$ cat src/rtl/ram_sync_access_ctrl.sv
// ram_sync_access_ctrl: burst controller in front of a single-port synchronous RAM.
// Accepts write/read bursts (start address plus beats-minus-one) and sequences
// the RAM address, data and write enable one beat at a time.
// Optional feature: define RAM_CTRL_BOUNDS_EN to reject bursts that would run
// past the top of the RAM (err pulse, no RAM access) instead of wrapping.
module ram_sync_access_ctrl #(
  parameter int unsigned AWIDTH = 3,
  parameter int unsigned DWIDTH = 32
) (
  input  logic              clock,
  input  logic              reset,
  input  logic              req_valid,
  output logic              req_ready,
  input  logic              req_write,
  input  logic [AWIDTH-1:0] req_addr,
  input  logic [AWIDTH-1:0] req_len,
  input  logic              wr_valid,
  output logic              wr_ready,
  input  logic [DWIDTH-1:0] wr_data,
  output logic              rd_valid,
  input  logic              rd_ready,
  output logic [DWIDTH-1:0] rd_data,
  output logic              rd_last,
  output logic              done,
  output logic              err,
  output logic [AWIDTH-1:0] ram_addr,
  output logic [DWIDTH-1:0] ram_din,
  output logic              ram_we,
  input  logic [DWIDTH-1:0] ram_dout
);

  typedef enum logic [1:0] {
    IDLE    = 2'd0,
    WRITE   = 2'd1,
    RD_ADDR = 2'd2,
    RD_RESP = 2'd3
  } state_t;

  state_t            state;
  logic [AWIDTH-1:0] cur_addr;
  logic [AWIDTH-1:0] count;
  logic [AWIDTH-1:0] len;
  logic              accept;
  logic              reject;
  logic              wr_beat;

  assign accept  = req_valid && req_ready;
  assign wr_beat = wr_valid && wr_ready;

`ifdef RAM_CTRL_BOUNDS_EN
  // Carry out of the one-bit-wider sum means the last beat lands past DEPTH-1.
  logic [AWIDTH:0] end_addr;
  assign end_addr = {1'b0, req_addr} + {1'b0, req_len};
  assign reject   = end_addr[AWIDTH];
`else
  assign reject = 1'b0;
`endif

  // RAM side: address comes straight from the burst pointer register; the write
  // strobe follows the beat handshake so a stalled beat never touches the RAM,
  // and reset masks it so an abandoned burst cannot write on the reset edge.
  assign ram_addr = cur_addr;
  assign ram_we   = wr_beat && !reset;
  assign ram_din  = (wr_ready && !reset) ? wr_data : '0;

  // Read data is the RAM output; the address is held in RD_RESP so it stays stable.
  assign rd_data = ram_dout;

  // Burst sequencer: state, pointers and registered handshake/status outputs.
  always_ff @(posedge clock) begin
    if (reset) begin
      state     <= IDLE;
      req_ready <= 1'b0;
      wr_ready  <= 1'b0;
      rd_valid  <= 1'b0;
      rd_last   <= 1'b0;
      done      <= 1'b0;
      err       <= 1'b0;
      cur_addr  <= '0;
      count     <= '0;
      len       <= '0;
    end else begin
      done <= 1'b0;
      err  <= 1'b0;
      case (state)
        IDLE: begin
          req_ready <= 1'b1;
          if (accept) begin
            if (reject) begin
              err <= 1'b1;
            end else begin
              cur_addr  <= req_addr;
              len       <= req_len;
              count     <= '0;
              req_ready <= 1'b0;
              if (req_write) begin
                state    <= WRITE;
                wr_ready <= 1'b1;
              end else begin
                state <= RD_ADDR;
              end
            end
          end
        end

        WRITE: begin
          if (wr_beat) begin
            cur_addr <= cur_addr + AWIDTH'(1);
            count    <= count + AWIDTH'(1);
            if (count == len) begin
              state     <= IDLE;
              wr_ready  <= 1'b0;
              req_ready <= 1'b1;
              done      <= 1'b1;
            end
          end
        end

        RD_ADDR: begin
          state    <= RD_RESP;
          rd_valid <= 1'b1;
          rd_last  <= (count == len);
        end

        RD_RESP: begin
          if (rd_ready) begin
            rd_valid <= 1'b0;
            rd_last  <= 1'b0;
            if (rd_last) begin
              state     <= IDLE;
              req_ready <= 1'b1;
              done      <= 1'b1;
            end else begin
              cur_addr <= cur_addr + AWIDTH'(1);
              count    <= count + AWIDTH'(1);
              state    <= RD_ADDR;
            end
          end
        end

        default: begin
          state <= IDLE;
        end
      endcase
    end
  end

endmodule

$ cat config.mk
export PLATFORM = asap7
export DESIGN_NAME = ram_sync_access_ctrl
export DESIGN_NICKNAME = d
export VERILOG_FILES = /design/src/rtl/ram_sync_access_ctrl.sv
export SDC_FILE = /design/constraint.sdc
export NUM_CORES = 1
export LEC_CHECK = 0
export CAP_MARGIN = 20
export CORE_MARGIN = 1
export CORE_UTILIZATION = 24
export CORNER = BC
export DETAILED_ROUTE_END_ITERATION = 10
export DONT_BUFFER_PORTS = 1
export PLACE_DENSITY = 0.47
export SLEW_MARGIN = 10
export SYNTH_ARGS = -nofsm -noshare
export SYNTH_HDL_FRONTEND = slang
export SYNTH_SLANG_ARGS = --single-unit
$ cat constraint.sdc
# times in ps, capacitances in fF
create_clock -name clock -period 560 [get_ports clock]
set_clock_uncertainty 15 [all_clocks]
set_input_delay 56 -clock clock [delete_from_list [all_inputs] [get_ports clock]]
set_output_delay 56 -clock clock [all_outputs]
set_load 2 [all_outputs]
======== Word-level counts from Yosys, hierarchy flattened ========
Cells that the tools add are included.
word-level totals
  output and inout port bits .............. 74
  logic and storage cells ................. 74
  input bits .............................. 76
  register bits ........................... 16
operators by class
  muxes and demuxes ....................... 37
  reduce and logical (&&, ||, !) cells .... 15
  equal/unequal tests ..................... 11
  add/subtract/negate cells ............... 2
operators with widths
  kind                   count
  $mux W32               1
  $mux W3                8
  $pmux W3 S3            2
  $reduce_and A5 Y1      3
  $mux W1                14
  $ne A2 B2 Y1 const B   7
  $mux W2                6
  $pmux W1 S2            4
  $pmux W2 S4            1
  $add A3 B1 Y3 const B  2
  $eq A2 B2 Y1 const B   2
  $logic_and A1 B1 Y1    4
  $reduce_and A2 Y1      2
  $reduce_and A4 Y1      1
  $reduce_bool A2 Y1     2
  $eq A3 B3 Y1           1
  $pmux W1 S3            1
  $reduce_bool A3 Y1     1
  $eq A2 B1 Y1 const B   1
  $logic_not A2 Y1       1
  $logic_not A1 Y1       1

======== Depth between registers and ports, before layout ========
Gate-level depths: netlist of run 1.
  depth in word-level cells ............... 4
  depth in mapped cells ................... 7
  gate-level depth less buffers ........... 5

======== Least setup slack after synthesis of run 1 ========
OpenSTA, ideal clock, no wires.
  kind .................................... input to output
  from .................................... input port reset
  to ...................................... output port ram_din[10]
  arrival time ............................ 146.7 ps
  stages .................................. 4
  slack ................................... 342.3 ps
  buffers on the path ..................... 2
  required time ........................... 489.0 ps
  path through ............................ BUFx2 > NOR2x1 > BUFx2 > AND2x2
between the ends
  longest elaborated chain between the ends .. 3
RTL lines
  what                 RTL line  RTL
  start, declared      11        input logic reset,
  $logic_not A1 Y1     64        assign ram_din = (wr_ready && !reset) ? wr_data : '0;
  $logic_and A1 B1 Y1  64
  $mux W32             64
  end, declared        27        output logic [DWIDTH-1:0] ram_din,
No other way between the ends.

======== Worst setup path in the final report of run 1 ========
  from .................................... register state[0]
  to ...................................... register cur_addr[0] (netlist: ram_addr[0])
between the ends
  longest elaborated chain between the ends .. 3
  elaborated cells on any way between the ends .. 10
  classes of those cells .................. eq/ne: 6; mux: 1; reduce/logical: 3
RTL lines
  what                                                                 RTL line  RTL
  start, declared                                                      39        state_t state;
  start signal, assigned                                               72        state <= IDLE;
  start signal, assigned                                               97        state <= WRITE;
  start signal, assigned                                               100       state <= RD_ADDR;
  $eq A2 B2 Y1, or another cell as far along                           85        case (state)
  $ne A2 B2 Y1 (no line) / $reduce_bool A3 Y1 (equally long branches)  --
  $reduce_and A5 Y1 (no line)                                          --
  end signal, assigned                                                 92        cur_addr <= req_addr;
  end signal, assigned                                                 108       cur_addr <= cur_addr + AWIDTH'(1);
  end signal, assigned                                                 134       cur_addr <= cur_addr + AWIDTH'(1);
  end, declared                                                        40        logic [AWIDTH-1:0] cur_addr;
Several ways; a longest one is shown, not always the timed one.
A chain may end at the register's enable or synchronous reset.

==> results of run 1 <==
==> kinds of logic after synthesis <==
family / count (synthesis)
AOI/OAI and AO/OA: 34
xor gates and xnor gates: 3
other: 1
DFF: 16
and+or+nand+nor: 66
buffers and inverters: 58
==> report_power, final <==
part / internal, mW / total, mW / switching, mW / leakage, nW
clock network: 0.0116 / 0.0265 / 0.0150 / 0.217
registers: 0.0699 / 0.0920 / 0.0222 / 2.60
logic: 0.0700 / 0.155 / 0.0853 / 7.77
total: 0.151 / 0.274 / 0.122 / 10.6
==> layer usage <==
metal,GRT usage (%),vias to the layer above
M1,-,482
M2,9.32,616
M7,0,-
M4,3.39,88
M6,0.479,0
M3,6.01,117
M5,2.55,18
==> through the flow <==
step,util (%),std cells,power (mW)
final,24.0,207,0.274
after global routing,24.0,207,0.286
after CTS,24.0,207,0.276
after detailed placement,23.3,201,0.249
after global placement,23.3,201,0.250
after floorplan,-,178,0.253
==> how the worst max path moves through the flow <==
stage,start,to,slack [ps],cells after the start
3_5_place_dp,state[0],ram_addr[2],303,5
5_1_grt,state[0],ram_addr[0],290,5
3_3_place_gp,state[0],ram_addr[2],305,5
6_report,state[0],ram_addr[0],298,5
4_1_cts,state[0],ram_addr[0],302,5
2_1_floorplan,reset,ram_din[10],342,4
==> critical path: stages (launching register included) <==
cell	delay, ps
DFFHQNx1	78
INVx1	45
AO21x1	29
OA211x2	36
OA211x2	32
AOI211x1	10
==> flip-flops by register name (all words and copies together), names as in the netlist <==
register and flops:
count 3, len 3, ram_addr 3, state 2
done 1, rd_last 1, rd_valid 1, req_ready 1
wr_ready 1
==> cell type report <==
type / count / area (um2) / share of cell area (%)
Tap cell: 64 / 1.87 / 10.1
Tie cell: 1 / 0.0437 / 0.237
Multi-Input combinational cell: 103 / 10.6 / 57.6
Clock buffer: 4 / 0.335 / 1.82
Sequential cell: 16 / 4.67 / 25.3
Inverter: 17 / 0.758 / 4.11
Timing Repair Buffer: 2 / 0.146 / 0.791
==> Yosys cell counts <==
cell,number,area [um2]
AO21x1,6,0.525
AND3x1,5,0.437
AND5x1,2,0.233
BUFx6f,2,0.292
OAI22x1,2,0.292
AND2x2,34,2.97
AO21x2,1,0.102
DFFHQNx1,16,4.67
OA31x2,2,0.437
INVx2,1,0.0583
AOI21x1,4,0.467
OR4x1,1,0.102
OR2x2,3,0.262
AO32x1,3,0.350
AO221x1,1,0.146
OA211x2,6,0.700
BUFx2,39,2.84
TIELOx1,1,0.0437
AND4x1,1,0.102
INVx1,16,0.700
OR3x1,8,0.700
NOR2x1,7,0.612
OA21x2,5,0.510
NAND2x1,4,0.350
AOI211x1,4,0.700
NAND2x2,1,0.146
XOR2x2,3,0.481
==> timing repair <==
action                                 CTS  global route
endpoints found under the hold margin    5             0
gates resized for setup                  0             0
setup buffers                            0             0
hold buffers                             2             0
==> flow_metrics.py, run 1 <==
metrics = {
    "synth": {
        "avgSynthCellArea_um2": 0.108,
        "synth_fp_nets": 254,
        "yosys.area_share.simple_pct": 30.8,
        "synth_comb_area_leader": "simple AND/OR/NAND/NOR gates",
        "ys_seq_elements": 16,
        "synth_area_um2": 19.2,
        "yosysSeqAreaShare_pct": 24.3,
        "ys_warn_count": 1,
        "synth_xor_xnor_area_share_pct": 2.50,
        "synth_compound_area_share_pct": 22.0,
        "yosysUniqueCellTypes": 27,
        "synth_adder_area_share_pct": 0,
        "syn_inst": 178,
    },
    "cts": {
        "path_clk_slew_ps": 23,
        "cts_tree": "built",
        "cts_buffers": 3,
        "cts-root-buf": "BUFx2",
        "clock-sinks": 16,
        "clkLatencyLatePin_ps": 34,
        "cts_buffer_depth": 2,
        "cts_max_level": 1,
    },
    "sta": {
        "setup_viol": 0,
        "slew_viol_final": 0,
        "hold_viol_final": 0,
        "setup_slack_ps": 298,
        "fmaxAchievable_mhz": 3820,
        "rsz0062_at_grt": "false",
        "period_share_pct": 46.7,
        "fin_crit_ps": 262,
        "tns_ps": 0,
        "worstMarginPinSlew_ps": 138,
        "slew_headroom_pct": 56.9,
        "fin_hold_ws_ps": 13.1,
    },
    "worst_setup_path": {
        "reg2reg_depth": 5,
        "rr_startpoint": "state[0]",
        "regToRegSetupSlack_ps": 298,
        "worstReg2RegEnd": "ram_addr[0]",
        "endpoint_kind": "register",
        "cp-start-kind": "register",
        "worstPathArrival_ps": 270,
        "worstPathRequired_ps": 568,
        "crit_fanout": 14,
        "path_class": "reg2reg",
    },
    "floorplanning": {
        "ioPinCount": 150,
        "rows": 32,
        "die_x_um": 11.0,
        "start_util_pct": 25.0,
        "die-area_um2": 120,
        "core_um2": 77.0,
        "die_h_um": 11.0,
    },
    "grt": {
        "grt_remaining_overflow": 0,
        "grt_pass1_vias": 1301,
        "grt_usage_pct": 4.28,
        "grt_pass1_wl_um": 654,
        "grt_max_degree": 35,
    },
    "layout": {
        "fin_nets": 220,
        "mostFrequentLayoutCell": "AND2x2",
        "diodes": 0,
        "synthToLayoutAreaGrowth_pct": -4.09,
        "final_cell_mix": "AND2x2, INVx1, DFFHQNx1",
        "layout-drive-gt1-share_pct": 43.4,
        "finalInstanceArea_um2": 18.4,
        "nFillCells": 344,
    },
    "pwr": {
        "leakagePower_nw": 10.6,
        "vdd_drop_max_uv": 1580,
        "power.density_nw_per_um2": 14800,
    },
    "route": {
        "antenna_left": 0,
        "avgViaCountPerCell": 6.38,
        "wl_m4_um": 76,
        "highest_layer": "M6",
        "m3_length_um": 147,
        "wl_per_cell_um": 2.08,
        "drcViolationCount": 0,
        "wl_um": 430,
        "first_pass_iters": 3,
        "m2_length_um": 161,
        "drt_iter0_markers": 26,
        "num_vias": 1321,
    },
    "min_path": {
        "min_path_type": "in2reg",
        "min_from": "reset",
        "whs_path_depth": 2,
        "min_to": "count[1]",
    },
    "place": {
        "dp_slack_ps": 303,
        "portBuffers": 0,
        "gp_congestion": 0.508,
        "hpwl_um": 339,
        "placed_cell_area_um2": 18.0,
    },
    "flow_run": {
        "max_cap_viol_count": 0,
    },
    "run_status": {
        "outcome": "finished clean",
    },
}
Power figures use the tool's default switching activity.
==> inputs of run 2 (changes only) <==
clock period = 272 ps   (was 560 ps; I/O delays follow)
==> run 2 against run 1 <==
Sequential power grew 99%; hold slack lost 11 ps; first-iteration DRC count shrank 19%; fmax grew 19%; largest cell class unchanged; highest routed layer unchanged.
==> flow_metrics.py, run 2 (synthesis results as in run 1) <==
metrics = {
    "cts": {
        "cts_buffers": 3,
        "cts_tree": "built",
        "clkLatencyLatePin_ps": 33,
        "cts_max_level": 1,
        "clock-sinks": 16,
        "cts-root-buf": "BUFx2",
        "cts_buffer_depth": 2,
        "cts_resized": 0,
        "path_clk_slew_ps": 22,
    },
    "worst_setup_path": {
        "rr_startpoint": "state[1]",
        "endpoint_kind": "register",
        "crit_fanout": 10,
        "regToRegSetupSlack_ps": 52,
        "worstPathRequired_ps": 280,
        "reg2reg_depth": 5,
        "worstReg2RegEnd": "ram_addr[0]",
        "cp-start-kind": "register",
        "worstPathArrival_ps": 227,
        "path_class": "reg2reg",
        "startpoint": "state[1]",
    },
    "floorplanning": {
        "start_util_pct": 25.0,
        "rows": 32,
        "die_h_um": 11.0,
        "die-area_um2": 120,
        "ioPinCount": 150,
        "die_x_um": 11.0,
        "core_um2": 77.0,
    },
    "route": {
        "avgViaCountPerCell": 6.36,
        "wl_per_cell_um": 2.00,
        "antenna_left": 0,
        "drt_iter0_markers": 21,
        "drcViolationCount": 0,
        "first_pass_iters": 2,
        "num_vias": 1386,
        "wl_um": 435,
    },
    "sta": {
        "fin_crit_ps": 220,
        "setup_viol": 0,
        "period_share_pct": 80.7,
        "fmaxAchievable_mhz": 4550,
        "setup_slack_ps": 52.4,
        "fin_hold_ws_ps": 2.43,
        "slew_viol_final": 0,
        "worstMarginPinSlew_ps": 136,
        "tns_ps": 0,
        "hold_viol_final": 0,
        "slew_headroom_pct": 57.6,
        "rsz0062_at_grt": "false",
    },
    "flow_run": {
        "max_cap_viol_count": 0,
    },
    "pwr": {
        "vdd_drop_max_uv": 4590,
        "power.density_nw_per_um2": 30100,
        "leakagePower_nw": 11.2,
    },
    "grt": {
        "grt_usage_pct": 4.40,
        "grt_remaining_overflow": 0,
        "grt_pass1_wl_um": 672,
        "grt.busiest_layer": "M2",
        "grt_max_degree": 35,
        "use_m3_pct": 6.37,
        "m2_usage_pct": 9.90,
        "grt_pass1_vias": 1332,
        "use_m4_pct": 2.99,
    },
    "min_path": {
        "whs_path_depth": 2,
        "min_path_type": "in2reg",
        "min_from": "req_len[0]",
        "min_to": "len[0]",
    },
    "place": {
        "portBuffers": 0,
        "hpwl_um": 349,
        "dp_slack_ps": 51.7,
        "gp_congestion": 0.503,
    },
    "layout": {
        "fin_util_pct": 25.0,
        "register_area_um2": 4.67,
        "diodes": 0,
        "mostFrequentLayoutCell": "AND2x2",
        "fin_nets": 231,
        "nFillCells": 358,
        "final_cell_mix": "AND2x2, INVx1, DFFHQNx1",
        "layout-drive-gt1-share_pct": 47.4,
        "multi_input_area_um2": 10.6,
        "synthToLayoutAreaGrowth_pct": 0.228,
    },
    "run_status": {
        "outcome": "finished clean",
    },
}
-- run 2: changes by cell type in the layout (fill, tap and decap cells not counted) --
cell,delta
BUFx2,+9
BUFx3,+2
-- run 2: per-layer routing --
| layer | wire (um) | up-vias |
|---|---|---|
| M4 | 71 | 89 |
| M6 | 2 | 0 |
| M7 | 0 | - |
| M1 | - | 504 |
| M2 | 172 | 648 |
| M3 | 147 | 127 |
| M5 | 40 | 18 |
-- run 2: worst max-delay path: stages, from the launching register on --
cell and delay (ps):
DFFHQNx1 66, NAND2x2 19, AO21x2 25, OA211x2 38
OA211x2 32, AOI211x1 11
-- run 2: per-stage QoR --
stage,instances,power (mW),area [um2]
2_1_floorplan,178,0.522,19.2
3_3_place_gp,203,0.521,18.1
3_5_place_dp,203,0.519,18.1
4_1_cts,218,0.584,19.3
5_1_grt,218,0.607,19.3
6_report,218,0.579,19.3
-- run 2: timing repair --
item / CTS / global route
hold buffers: 11 / 0
setup buffers: 0 / 0
hold endpoints to repair: 12 / 0
-- run 2: where the power goes --
| group | internal (mW) | leakage, nW | switching, mW | total [mW] |
|---|---|---|---|---|
| Combinational | 0.157 | 8.39 | 0.186 | 0.342 |
| Sequential | 0.144 | 2.60 | 0.0389 | 0.183 |
| Clock | 0.0238 | 0.217 | 0.0305 | 0.0543 |
-- run 2: area by class of cell --
cell class                 instances  area share (%)
clock buffer                       4            1.74
inverter                          17            3.93
multi-input combinational        103            55.1
sequential                        16            24.2
tap                               64            9.68
tie                                1           0.227
timing repair buffer              13            5.07
-- run 2: worst max path at each step --
stage | to | slack (ps) | cells past startpoint
finish | ram_addr[0] | 52 | 5
global route | ram_din[22] | 41 | 2
CTS | ram_din[22] | 49 | 2
detailed placement | ram_addr[2] | 52 | 5
global placement | ram_addr[2] | 54 | 5
floorplan | ram_addr[2] | 72 | 6
==> inputs of run 3 (changes only) <==
PLACE_DENSITY = 0.48   (was 0.47)
clock period = 190 ps   (was 272 ps; I/O delays follow)
==> run 3 against run 2 <==
The run now ends with hold timing, setup timing unresolved; global-route usage rose by 0.18 points; via count up 5.1%; die area unchanged; core utilization up 3.9 points; wire length up 4.1%; first-iteration DRC count fell by 52%; non-clock buffer count rose by 30; cell area increased by 15%; flip-flop and latch count stayed put; combinational power increased by 92%; fmax increased by 13%; largest cell class unchanged; largest power group unchanged; highest routed layer unchanged.
==> flow_metrics.py, run 3 (synthesis results as in run 1) <==
metrics = {
    "run_status": {
        "outcome": "complete, but fails checks",
        "violations": "hold timing, setup timing",
    },
    "grt": {
        "grt_pass1_wl_um": 695,
        "grt_pass1_vias": 1396,
        "grt_usage_pct": 4.57,
        "grt_remaining_overflow": 0,
        "grt_max_degree": 34,
    },
    "floorplanning": {
        "die_h_um": 11.0,
        "core_um2": 77.0,
        "die-area_um2": 120,
        "ioPinCount": 150,
        "die_x_um": 11.0,
        "start_util_pct": 25.0,
        "rows": 32,
    },
    "layout": {
        "synthToLayoutAreaGrowth_pct": 15.7,
        "mostFrequentLayoutCell": "AND2x2",
        "finalInstanceArea_um2": 22.2,
        "final_cell_mix": "AND2x2, BUFx3, BUFx2",
        "nFillCells": 352,
        "fin_nets": 261,
        "layout-drive-gt1-share_pct": 58.2,
        "diodes": 0,
    },
    "sta": {
        "slew_headroom_pct": 83.7,
        "setup_slack_ps": -3.63,
        "fin_hold_ws_ps": -34.6,
        "worstMarginPinSlew_ps": 52.0,
        "slew_viol_final": 0,
        "period_share_pct": 102,
        "setup_viol": 2,
        "fmaxAchievable_mhz": 5160,
        "hold_viol_final": 6,
        "fin_crit_ps": 194,
        "rsz0062_at_grt": "true",
    },
    "route": {
        "num_vias": 1456,
        "antenna_left": 0,
        "first_pass_iters": 2,
        "drt_iter0_markers": 10,
        "avgViaCountPerCell": 5.87,
        "wl_per_cell_um": 1.83,
        "drcViolationCount": 0,
        "wl_um": 453,
    },
    "worst_setup_path": {
        "worstPathRequired_ps": 199,
        "cp_num_buf_inv": 1,
        "cpMaxStageDelayCell": "DFFHQNx2",
        "cp-start-kind": "register",
        "path_delay_family": "compound AO/OA/AOI/OAI gates",
        "path_class": "reg2reg",
        "worstPathCellList": "BUFx6f > AO21x1 > OA211x2 > OA211x2 > AOI211x1",
        "max_stage_delay_ps": 53,
        "crit_fanout": 8,
        "endpoint_kind": "register",
        "cp_common_cell": "OA211x2",
        "worstPathArrival_ps": 202,
    },
    "cts": {
        "clkLatencyLatePin_ps": 34,
        "cts_max_level": 1,
        "cts_buffer_depth": 2,
        "clock-sinks": 16,
        "cts_tree": "built",
        "cts_buffers": 3,
        "cts-root-buf": "BUFx2",
        "path_clk_slew_ps": 22,
    },
    "flow_run": {
        "max_cap_viol_count": 0,
    },
    "place": {
        "gp_congestion": 0.477,
        "hpwl_um": 374,
        "portBuffers": 0,
        "dp_slack_ps": -7.86,
        "placed_cell_area_um2": 20.4,
    },
    "pwr": {
        "power.density_nw_per_um2": 44200,
        "vdd_drop_max_uv": 6510,
        "leakagePower_nw": 14.1,
        "p_total_uw": 984,
    },
    "min_path": {
        "min_path_type": "in2reg",
    },
}
[run 3: changes by cell type in the layout (fill, tap and decap cells not counted), moves of 2 or more]
cell      previous run  this run
DFFHQNx2             0         2
AND5x2               0         2
BUFx3                2        24
BUFx2               14        21
DFFHQNx1            16        14
AND5x1               2         0
[run 3: cell type report]
type / count / area [um2] / share of cell area [%]
inverter: 17 / 0.773 / 3.47
clock buffer: 4 / 0.335 / 1.51
sequential: 16 / 4.69 / 21.1
tap: 64 / 1.87 / 8.39
multi-input combinational: 103 / 11.0 / 49.3
timing repair buffer: 43 / 3.56 / 16.0
tie: 1 / 0.0437 / 0.197
[run 3: per-stage QoR]
stage / std cells / setup TNS (ps) / utilization (%)
2_1_floorplan: 178 / -6.99 / -
3_3_place_gp: 224 / -16.9 / 26.5
3_5_place_dp: 224 / -26.0 / 26.5
4_1_cts: 247 / -2.27 / 28.8
5_1_grt: 248 / -15.8 / 28.9
6_report: 248 / -4.37 / 28.9
[run 3: final timing paths]
check,startpoint,end,slack [ps],cells after the start
worst max-delay path,state[1],ram_addr[0],-4,5
worst min-delay path,reset,done,-35,1
worst max register to register,state[1],ram_addr[0],-4,5
worst min register to register,req_ready,req_ready,26,1
[run 3: repair_timing]
item	4_1_cts	5_1_grt
pin swaps	1	1
gates resized for setup	1	0
setup buffers	2	0
endpoints found under the setup margin	3	4
hold endpoints to repair	15	7
hold buffers	17	1
[run 3: layer usage]
metal	part of all wire, %	vias up	wire length (um)	track usage (%)
M3	40	116	179	8.23
M2	41	695	187	9.96
M1	-	564	-	-
M4	12	69	55	1.69
M6	0.22	0	1	0.373
M7	0	-	0	0
M5	6.4	12	29	2.38
[run 3: report_power, final]
| group | switching (mW) | total [mW] | internal (mW) |
|---|---|---|---|
| registers | 0.0403 | 0.249 | 0.208 |
| logic | 0.317 | 0.657 | 0.340 |
| clock network | 0.0447 | 0.0787 | 0.0341 |
| total | 0.402 | 0.984 | 0.582 |
[run 3: worst register-to-register path: stages, from the launching register on]
cell	delay (ps)
DFFHQNx2	53
BUFx6f	19
AO21x1	17
OA211x2	37
OA211x2	33
AOI211x1	11
